`config.mk`:
```
export PLATFORM = ihp-sg13g2
export DESIGN_NAME = cordic_rot_sequencer
export DESIGN_NICKNAME = d
export VERILOG_FILES = /design/src/rtl/cordic_rot_sequencer.sv
export SDC_FILE = /design/constraint.sdc
export NUM_CORES = 1
export LEC_CHECK = 0
export ABC_AREA = 1
export BUFFER_PORTS_ARGS = -buffer_cell sg13g2_buf_2
export CAP_MARGIN = 15
export CORE_UTILIZATION = 54
export CTS_CLUSTER_DIAMETER = 120
export CTS_CLUSTER_SIZE = 5
export DETAILED_ROUTE_END_ITERATION = 16
export GPL_TIMING_DRIVEN = 0
export PLACE_DENSITY_LB_ADDON = 0.08
export RECOVER_POWER = 50
export SLEW_MARGIN = 20
export SYNTH_ARGS = -nofsm -noshare
export SYNTH_HDL_FRONTEND = slang
export SYNTH_SLANG_ARGS = --single-unit
```
`constraint.sdc`:
```
create_clock -name clk -period 3.3 [get_ports clk]
set_clock_uncertainty 0.2 [all_clocks]
set_input_delay 0.495 -clock clk [delete_from_list [all_inputs] [get_ports clk]]
set_output_delay 0.495 -clock clk [all_outputs]
set_load 0.1 [all_outputs]
```
`src/rtl/cordic_rot_sequencer.sv`:
```
// Iterative CORDIC rotation-mode sequencer: arbitrates two requesters and runs one job
// through NUM_STAGES shift-add micro-rotations, returning the unscaled result with a requester tag.
module cordic_rot_sequencer #(
  parameter int CORDIC_WIDTH = 22,
  parameter int NUM_STAGES   = 16,
  localparam int CNT_W       = $clog2(NUM_STAGES) + 1
) (
  input  logic                    clk,
  input  logic                    nreset,
  input  logic                    enable,
  input  logic                    req0_valid,
  output logic                    req0_ready,
  input  logic [CORDIC_WIDTH-1:0] req0_x,
  input  logic [CORDIC_WIDTH-1:0] req0_y,
  input  logic [NUM_STAGES-1:0]   req0_dir,
  input  logic                    req1_valid,
  output logic                    req1_ready,
  input  logic [CORDIC_WIDTH-1:0] req1_x,
  input  logic [CORDIC_WIDTH-1:0] req1_y,
  input  logic [NUM_STAGES-1:0]   req1_dir,
  output logic                    out_valid,
  input  logic                    out_ready,
  output logic [CORDIC_WIDTH-1:0] x_out,
  output logic [CORDIC_WIDTH-1:0] y_out,
  output logic                    out_id,
  output logic                    busy
);

  typedef enum logic [1:0] {
    ST_IDLE = 2'd0,
    ST_ROT  = 2'd1,
    ST_DONE = 2'd2
  } state_t;

  state_t                  state_r;
  state_t                  state_nxt_s;
  logic [CORDIC_WIDTH-1:0] x_r;
  logic [CORDIC_WIDTH-1:0] y_r;
  logic [NUM_STAGES-1:0]   dir_r;
  logic [CNT_W-1:0]        cnt_r;
  logic                    last_grant_r;
  logic                    grant_s;
  logic                    accept_s;
  logic                    last_stage_s;
  logic                    d_s;
  logic [CORDIC_WIDTH-1:0] x_sh_s;
  logic [CORDIC_WIDTH-1:0] y_sh_s;
  logic [CORDIC_WIDTH-1:0] x_nxt_s;
  logic [CORDIC_WIDTH-1:0] y_nxt_s;

  // Arbitration: a lone requester wins; on a tie the one not granted last time wins.
  always_comb begin
    grant_s = 1'b0;
    if (req0_valid && req1_valid) begin
      grant_s = ~last_grant_r;
    end else if (req1_valid) begin
      grant_s = 1'b1;
    end else begin
      grant_s = 1'b0;
    end
  end

  // One micro-rotation from the pre-edge x/y; sums wrap at CORDIC_WIDTH.
  always_comb begin
    d_s          = dir_r[cnt_r[CNT_W-2:0]];
    x_sh_s       = $signed(x_r) >>> cnt_r;
    y_sh_s       = $signed(y_r) >>> cnt_r;
    last_stage_s = (cnt_r == CNT_W'(NUM_STAGES - 1));
    if (d_s) begin
      x_nxt_s = x_r - y_sh_s;
      y_nxt_s = y_r + x_sh_s;
    end else begin
      x_nxt_s = x_r + y_sh_s;
      y_nxt_s = y_r - x_sh_s;
    end
  end

  // State register
  always_ff @(posedge clk or negedge nreset) begin
    if (!nreset) begin
      state_r <= ST_IDLE;
    end else begin
      state_r <= state_nxt_s;
    end
  end

  // Next-state logic
  always_comb begin
    state_nxt_s = state_r;
    case (state_r)
      ST_IDLE: if (accept_s) state_nxt_s = ST_ROT;  else state_nxt_s = ST_IDLE;
      ST_ROT:  if (enable && last_stage_s) state_nxt_s = ST_DONE; else state_nxt_s = ST_ROT;
      ST_DONE: if (out_ready) state_nxt_s = ST_IDLE; else state_nxt_s = ST_DONE;
      default: state_nxt_s = ST_IDLE;
    endcase
  end

  // Handshake outputs; at most one ready since grant selects a single requester.
  always_comb begin
    req0_ready = (state_r == ST_IDLE) && !grant_s && req0_valid;
    req1_ready = (state_r == ST_IDLE) &&  grant_s && req1_valid;
    accept_s   = req0_ready || req1_ready;
    busy       = (state_r != ST_IDLE);
  end

  // Datapath and result registers
  always_ff @(posedge clk or negedge nreset) begin
    if (!nreset) begin
      x_r          <= '0;
      y_r          <= '0;
      dir_r        <= '0;
      cnt_r        <= '0;
      last_grant_r <= 1'b1;
      out_valid    <= 1'b0;
      out_id       <= 1'b0;
      x_out        <= '0;
      y_out        <= '0;
    end else begin
      case (state_r)
        ST_IDLE: begin
          if (accept_s) begin
            x_r          <= grant_s ? req1_x   : req0_x;
            y_r          <= grant_s ? req1_y   : req0_y;
            dir_r        <= grant_s ? req1_dir : req0_dir;
            out_id       <= grant_s;
            last_grant_r <= grant_s;
            cnt_r        <= '0;
          end
        end
        ST_ROT: begin
          if (enable) begin
            x_r   <= x_nxt_s;
            y_r   <= y_nxt_s;
            cnt_r <= cnt_r + CNT_W'(1);
            if (last_stage_s) begin
              out_valid <= 1'b1;
              x_out     <= x_nxt_s;
              y_out     <= y_nxt_s;
            end
          end
        end
        ST_DONE: begin
          if (out_ready) begin
            out_valid <= 1'b0;
          end
        end
        default: begin
          out_valid <= 1'b0;
        end
      endcase
    end
  end

endmodule
```
**Yosys cells after proc, flatten, opt, wreduce, memory -nomap -nowiden**

Index checks and enable logic that the tools add are counted.

- Register bits: 114
- Bits of input ports: 126

- $add $sub $neg: 5
- $lt $le $gt $ge: 1
- Equal/unequal tests: 7
- Shift operators: 2
- Mux-type cells: 26
- Bitwise logic cells: 2
- Reduce and logical (&&, ||, !) cells: 15

Operator list:

| cell | count |
|---|---|
| $mux 22 | 8 |
| $pmux 22 s2 | 2 |
| $add 22x22->22 | 2 |
| $sshr 22x5->22 | 2 |
| $sub 22x22->22 | 2 |
| $mux 16 | 1 |
| $mux 5 | 2 |
| $pmux 5 s2 | 1 |
| $ne 2x2->1 const B | 4 |
| $mux 1 | 7 |
| $logic_and 1x1->1 | 6 |
| $pmux 2 s3 | 1 |
| $reduce_and 3->1 | 2 |
| $add 5x1->5 const B | 1 |
| $eq 5x4->1 const B | 1 |
| $lt 4x5->1 const B | 1 |
| $bmux 1 s4 | 1 |
| $mux 2 | 2 |
| $reduce_and 4->1 | 1 |
| $reduce_bool 2->1 | 2 |
| $pmux 1 s3 | 1 |
| $eq 2x1->1 const B | 1 |
| $eq 2x2->1 const B | 1 |
| $logic_not 2->1 | 1 |
| other kinds (4) | 5 |

**Logic depth before layout (Yosys ltp)**

Gate-level depths: netlist of the first run.

- Depth after elaboration: 8
- Depth in mapped cells: 39
- Gate-level depth less buffers: 38

**Worst setup path before layout of the first run**

Ideal clock, no wire load.

- Kind: register to register
- Start point: reg cnt_r[1]
- End point: reg x_r[21]
- Setup time: 123 ps
- Arrival time: 2861 ps
- Data required time: 2977 ps
- Setup slack: 116 ps
- Stages on the path, launching flop included: 33
- Buffers on the path: 3
- Clock period less this slack: 3184 ps
- Path through: dfrbpq_1 -> buf_8 -> buf_8 -> buf_4 -> nand3_1 -> nand2_1 -> a221oi_1 -> nor3_1 -> nand3_1 -> or2_1 -> nor2_2 -> nand3_1 -> or2_1 -> nor2_2 -> nand2b_2 -> or2_1 -> nor2_2 -> nand2_2 -> nor2b_2 -> nand2_2 -> nand2_2 -> nand2_2 -> inv_1 -> nand2_2 -> inv_1 -> o21ai_1 -> a21o_1 -> xor2_1 -> xnor2_1 -> nand3_1 -> nand3_1 -> nand3_1 -> a21oi_1

- Word-level cells in the longest chain between the ends: 5
- Elaborated cells on any way between the ends: 8
- Those cells by class: 2 x add/sub; 1 x shift; 5 x mux

RTL lines:

| item | RTL line | RTL |
|---|---|---|
| from (decl) | 40 | `logic [CNT_W-1:0] cnt_r;` |
| from (signal assigned) | 134 | `cnt_r <= cnt_r + CNT_W'(1);` |
| $sshr 22x5->22 or $bmux 1 s4 (tied branches) | 67, 65 |  |
| $add 22x22->22, or another cell as far along | 73 | `x_nxt_s = x_r + y_sh_s;` |
| $mux 22 * | 69 | `if (d_s) begin` |
| $mux 22 * | 131 | `if (enable) begin` |
| $pmux 22 s2 * | 119 | `case (state_r)` |
| to (signal assigned) | 122 | `x_r <= grant_s ? req1_x : req0_x;` |
| to (signal assigned) | 132 | `x_r <= x_nxt_s;` |
| to (decl) | 37 | `logic [CORDIC_WIDTH-1:0] x_r;` |

Every way passes the cells marked *; elsewhere a longest branch is shown, timed or not. The select of a mux whose other input is x is not followed.
A chain may end at the register's enable or synchronous reset.

**Worst setup path in the final report of the first run**

- Start point: reg cnt_r[0]
- End point: reg x_out[2]

- Word-level cells in the longest chain between the ends: 3
- Elaborated cells on any way between the ends: 8
- Those cells by class: 2 x add/sub; 1 x eq/ne; 1 x shift; 3 x mux; 1 x reduce/logical

RTL lines:

| item | RTL line | RTL |
|---|---|---|
| $sshr 22x5->22 or $bmux 1 s4 (tied branches) | 67, 65 |  |
| $add 22x22->22, or another cell as far along | 73 |  |
| $mux 22 | 69 |  |
| to (signal assigned) | 137 | `x_out <= x_nxt_s;` |
| to (decl) | 23 | `output logic [CORDIC_WIDTH-1:0] x_out,` |

Parallel ways exist; a longest one is shown, timed or not. The select of a mux whose other input is x is not followed.

==> results.toml, run 1 <==
[run_status]
status = "finished, violations left"
violations = "fanout limit, setup timing"

[clock_network]
cts_root_buffer = "buf_8"
cts_sinks = 114
insertion_delay_ns = 0.39
cts.clk_slew.worst_paths_ns = 0.02
clock_path_buffers = 3
cts_tree = "done"
hold_buffers = 0
cts_buffers = 49
ctsHtreeMaxLevel = 5

[detailed_routing]
routedWlPerCell_microns = 30.72
dr.first_iter.drc_count = 1313
drc = 0
firstDrtPassIters = 5
drt-total-wl_mm = 68.50
drtAntennaViolNets = 0
via_per_inst = 6.430
vias = 14340

[logic_synthesis]
netlist_area_sq_um = 18520
ys_ff_latch = 114
syn_inst = 1569
postSynthAreaPerCell_sq_um = 11.80
synth_cell_types = 35
synth_ff_type = "dfrbpq_1"
ys_warn_count = 1
synth_fp_nets = 1695
synth_seq_area_share_pct = 30.16

[critical_path]
worstPathArrival_ns = 4.32
critPathRequiredTime_ns = 3.34
rr_worst_depth = 46
path_common_cell = "buf_1"
critPathKind = "reg2reg"
r2r_slack_ns = -0.98
endpoint_kind = "flop"
slowest_stage = "dfrbpq_2"
cp_slowest_stage_delay_ns = 0.19
r2r-start = "cnt_r[0]"
timing.rr.end = "x_out[2]"
cp_max_fo = 8
critPathLaunchType = "flop"

[timing]
clock.fmax_mhz = 233.6
drv_fanout = 1
finalCritPeriodShare_pct = 129.7
worst_slack_ns = -0.9808
rsz0062_at_grt = "yes"
setup_viol = 48
hold_ws_ns = 0.08527
slew_headroom_pct = 82.82
min_period_ns = 4.281
finalHoldViolations = 0
max_slew.worst_pin.slew_ns = 0.4309
slew_violations = 0

[floorplan]
die_w_microns = 220.2
nWellTaps = 0
die_h_microns = 220.2
ios = 175
num_rows = 48
start_util_pct = 55.22
core_area_sq_um = 33530
die-area_sq_um = 48470

[global_route]
grtUsageTotal_pct = 19.00
grt_max_degree = 17
grt_pass1_wl_mm = 104.2
grt.overflow.total = 0
antenna_found_initial = 0
grt_pass1_vias = 14510

[worst_hold_path]
min_path_cells = 2
min_path_type = "reg2reg"
hold_start = "x_out[11]"
whs_endpoint = "x_out[11]"

[placed_design]
gp_congestion = 0.6629
dp_hpwl_mm = 46.26
port_buffers = 174

[final_layout]
final_cell_mix = "buf_1 (394), nand2_1 (286), buf_2 (219)"
final_common_cell = "buf_1"
syn_to_final_growth_pct = 41.14
n_antenna_cell = 0
drive_gt1_share_pct = 24.71
final_nets = 2344

[run]
max_cap_violations = 0
==> cells in the mapped netlist (all sizes together), types with 11 or more instances <==
master  instances  area, sq um
nor2          140         1074
a21oi         139         1277
o21ai         189         1715
nand3         116         1052
xor2           26        377.4
dfrbpq        114         5585
nand2         390         2983
buf            88         1103
and2           11        99.79
inv           147        838.3
nand3b         20        254.0
a22oi          42        455.6
nor2b          22        214.1
xnor2          30        435.5
nand2b         51        484.4
==> sequential cells by signal (all words and copies together) (netlist names) <==
| signal | count |
|---|---|
| cnt_r | 5 |
| dir_r | 16 |
| last_grant_r | 1 |
| out_id | 1 |
| out_valid | 1 |
| state_r | 2 |
| x_out | 22 |
| x_r | 22 |
| y_out | 22 |
| y_r | 22 |
==> worst max-delay path: cells and delay by family (launching register included) <==
kind,cells,cell delay (ns)
XOR/XNOR,1,0.09
AND/OR/NAND/NOR,5,0.49
buffers and inverters,36,2.65
flip-flops,1,0.19
AO/OA/AOI/OAI,4,0.50
==> metrics by stage <==
stage	worst slack (ns)	setup TNS, ns	area [sq um]	utilization (%)	std cells
after global routing	-1.171	-35.61	26130	77.94	2230
after global placement	-0.5452	-10.07	20090	59.93	1743
final	-0.9808	-26.68	26130	77.94	2230
after floorplan	0.1159	0	18520	-	1569
after detailed placement	-1.457	-56.12	20830	62.12	1844
after CTS	-0.5336	-20.52	26670	79.53	2359
==> worst max-delay path by stage <==
stage	from	endpoint	slack, ns	cells past startpoint
finish	cnt_r[0]	x_out[2]	-0.98	46
global route	cnt_r[0]	y_r[20]	-1.17	42
CTS	cnt_r[0]	y_r[21]	-0.53	35
detailed placement	cnt_r[0]	y_r[20]	-1.46	38
global placement	cnt_r[1]	x_out[21]	-0.55	32
floorplan	cnt_r[1]	x_r[21]	0.12	32
==> routing by layer <==
| layer | vias up | wire (microns) | GRT usage, % |
|---|---|---|---|
| Metal1 | 6553 | - | - |
| Metal2 | 6485 | 28540 | 42.96 |
| Metal3 | 1193 | 28640 | 28.97 |
| Metal4 | 108 | 9667 | 5.085 |
| Metal5 | - | 1648 | 0.8321 |
==> timing repair <==
action                                  CTS  global route
pin swaps                               126           113
gates cloned                              0             0
gates resized for setup                 179            95
setup buffers                           469           105
endpoints found under the setup margin   72            71
==> cells by family (layout without fill, tap and decap cells) <==
group,count (synthesis),after routing,synth area share (%)
and+or+nand+nor,770,770,34.35
AOI/OAI and AO/OA,384,384,19.65
muxes,9,9,0.8820
DFF,114,114,30.16
buffers and inverters,236,897,10.56
xor gates and xnor gates,56,56,4.390
==> area by class of cell <==
| cell class | instances | area (sq um) |
|---|---|---|
| inverter | 147 | 852.8 |
| timing repair buffer | 598 | 5414 |
| fill | 1472 | 7397 |
| sequential | 114 | 5588 |
| buffer | 89 | 1207 |
| multi-input combinational | 1219 | 11490 |
| clock buffer | 49 | 1504 |
| clock inverter | 14 | 76.20 |
Power of run 1 is left out: the tool's default activity adds up to more than one toggle a clock period on the data nets, which glitch-free logic cannot reach.
==> run 2, diff against run 1 <==
--- a/config.mk
+++ b/config.mk
@@ -5,10 +5,9 @@
 export SDC_FILE = /design/constraint.sdc
 export NUM_CORES = 1
 export LEC_CHECK = 0
-export ABC_AREA = 1
 export BUFFER_PORTS_ARGS = -buffer_cell sg13g2_buf_2
 export CAP_MARGIN = 15
-export CORE_UTILIZATION = 54
+export CORE_UTILIZATION = 50
 export CTS_CLUSTER_DIAMETER = 120
 export CTS_CLUSTER_SIZE = 5
 export DETAILED_ROUTE_END_ITERATION = 16
==> run 2 against run 1 <==
Net effect:
- the flow still finishes with violations (fanout limit, setup timing)
- global-route usage fell by 2.5 points
- non-clock buffer count rose by 3
- hold slack got worse by 0.020 ns
- register-to-register slack got worse by 0.17 ns
- area after synthesis rose by 26%
- cell count rose by 1.7%
- first-iteration DRC count rose by 1.5%
- via count rose by 9.4%
- count of clock-buffer cells in the layout rose by 1
- synthesized cell count rose by 10%
- critical path type unchanged
- highest routed layer unchanged
==> results.toml, run 2 <==
[logic_synthesis]
synth_ff_type = "dfrbpq_1"
netlist_area_sq_um = 23410
netlist.area_leader.share_pct = 23.85
syn_inst = 1729
ys_ff_latch = 114
netlist_top_cells_count = "nand2_1 (206), o21ai_1 (202), a21oi_1 (120), buf_1 (120), dfrbpq_1 (114)"
synth_cell_types = 42
yosysTopAreaCell = "dfrbpq_1"
ys_warn_count = 1
synth_area_leaders = "dfrbpq_1 (24%), mux2_1 (8.8%), o21ai_1 (7.8%), mux4_1 (7.0%), nand2_1 (6.4%)"
postSynthAreaPerCell_sq_um = 13.54
synth_seq_area_share_pct = 23.85
synth_fp_nets = 1855
synth.most_common_cell = "nand2_1"

[placed_design]
port_buffers = 174
gp_congestion = 0.6030
postPlaceCellArea_sq_um = 26240
dp_hpwl_mm = 62.71

[detailed_routing]
routedWlPerCell_microns = 35.78
wl_metal2_mm = 34.55
dr.first_iter.drc_count = 1333
vias = 15680
drc = 0
drt-total-wl_mm = 81.10
drtAntennaViolNets = 0
via_per_inst = 6.917
firstDrtPassIters = 5
route.metal3.wl_mm = 35.76
wl_metal4_mm = 9.141

[timing]
setup_viol = 57
min_period_ns = 4.449
slew_headroom_pct = 81.48
rsz0062_at_grt = "yes"
finalHoldViolations = 0
worst_slack_ns = -1.149
drv_fanout = 1
clock.fmax_mhz = 224.8
finalCritPeriodShare_pct = 134.8
max_slew.worst_pin.slew_ns = 0.4643
slew_violations = 0

[final_layout]
syn_to_final_growth_pct = 28.76
drive_gt1_share_pct = 21.00
final_nets = 2380
finish.utilization_pct = 65.94
final_common_cell = "buf_1"
fill_cells = 2357
n_antenna_cell = 0
final_cell_mix = "buf_1 (358), buf_2 (241), o21ai_1 (202)"
final_cell_area_sq_um = 30150

[critical_path]
critPathKind = "reg2reg"
critPathLaunchType = "flop"
cp_max_fo = 8
cp_slowest_stage_delay_ns = 0.27
critPathRequiredTime_ns = 3.36
worstPathArrival_ns = 4.51
endpoint_kind = "flop"
slowest_stage = "xnor2_1"

[global_route]
grt_max_degree = 17
grt_pass1_wl_mm = 115.4
antenna_found_initial = 0
grt_pass1_vias = 14810
grtUsageTotal_pct = 16.55
grt.overflow.total = 0

[clock_network]
cts_sinks = 114
cts_buffers = 49
ctsHtreeMaxLevel = 5
cts.clk_slew.worst_paths_ns = 0.03
clock_path_buffers = 3
hold_buffers = 0
insertion_delay_ns = 0.39
cts_tree = "done"
cts_root_buffer = "buf_8"

[floorplan]
start_util_pct = 51.21
num_rows = 56
die-area_sq_um = 63200
nWellTaps = 0
die_h_microns = 251.4
core_area_sq_um = 45720
ios = 175
die_w_microns = 251.4

[run_status]
violations = "fanout limit, setup timing"
status = "finished, violations left"

[run]
max_cap_violations = 0

[worst_hold_path]
min_path_type = "in2reg"
-- run 2: area by class of cell --
class / count / area [sq um] / share of cell area [%]
sequential: 114 / 5588 / 18.54
clock inverter: 14 / 76.20 / 0.2528
timing repair buffer: 484 / 4737 / 15.71
multi-input combinational: 1345 / 15590 / 51.69
inverter: 54 / 304.8 / 1.011
clock buffer: 50 / 1511 / 5.013
buffer: 206 / 2346 / 7.781
-- run 2: final timing paths --
check | start | end | slack (ns) | cells after the start
min in group asynchronous | nreset | y_r[13] | 0.45 | 2
worst max register to register | cnt_r[0] | x_out[19] | -1.15 | 31
worst min register to register | y_out[2] | y_out[2] | 0.08 | 2
worst min-delay path | out_ready | state_r[1] | 0.07 | 2
worst max-delay path | cnt_r[0] | x_out[19] | -1.15 | 31
max in group asynchronous | nreset | dir_r[1] | 1.58 | 5
-- run 2: cell families after synthesis --
logic type | after synthesis | share of synthesized area [%]
simple gates | 665 | 25.04
compound gates | 417 | 17.62
buf+inv | 270 | 11.06
mux | 158 | 15.92
flops | 114 | 23.85
xor+xnor | 105 | 6.509
-- run 2: what timing repair did --
action / CTS / global route
setup endpoints to repair: 89 / 68
pin swaps: 87 / 84
resized for setup: 160 / 49
setup buffers: 161 / 54
-- run 2: routing by layer --
layer	vias up	global-route usage, %	part of all wire, %
Metal1	7224	-	-
Metal2	7280	37.28	43
Metal3	1069	26.82	44
Metal4	108	2.486	11
Metal5	-	0.7309	2.0
-- run 2: critical path, delay by kind of cell, from the launching register on --
| kind | cells | cell delay [ns] |
|---|---|---|
| muxes | 2 | 0.36 |
| DFF | 1 | 0.18 |
| xor gates and xnor gates | 1 | 0.27 |
| AOI/OAI and AO/OA | 7 | 0.87 |
| buffers and inverters | 12 | 1.29 |
| and+or+nand+nor | 9 | 1.16 |
-- run 2: stage by stage --
step | std cells | setup TNS, ns | hold WS (ns) | worst slack (ns)
2_1_floorplan | 1729 | -4.304 | 0.06218 | -0.3311
3_3_place_gp | 1903 | -24.13 | 0.07073 | -1.031
3_5_place_dp | 2052 | -131.98 | 0.07482 | -2.608
4_1_cts | 2235 | -30.69 | 0.04570 | -1.040
5_1_grt | 2267 | -47.70 | 0.01641 | -1.368
6_report | 2267 | -36.59 | 0.06528 | -1.149
Power of run 2 is left out for the same reason.
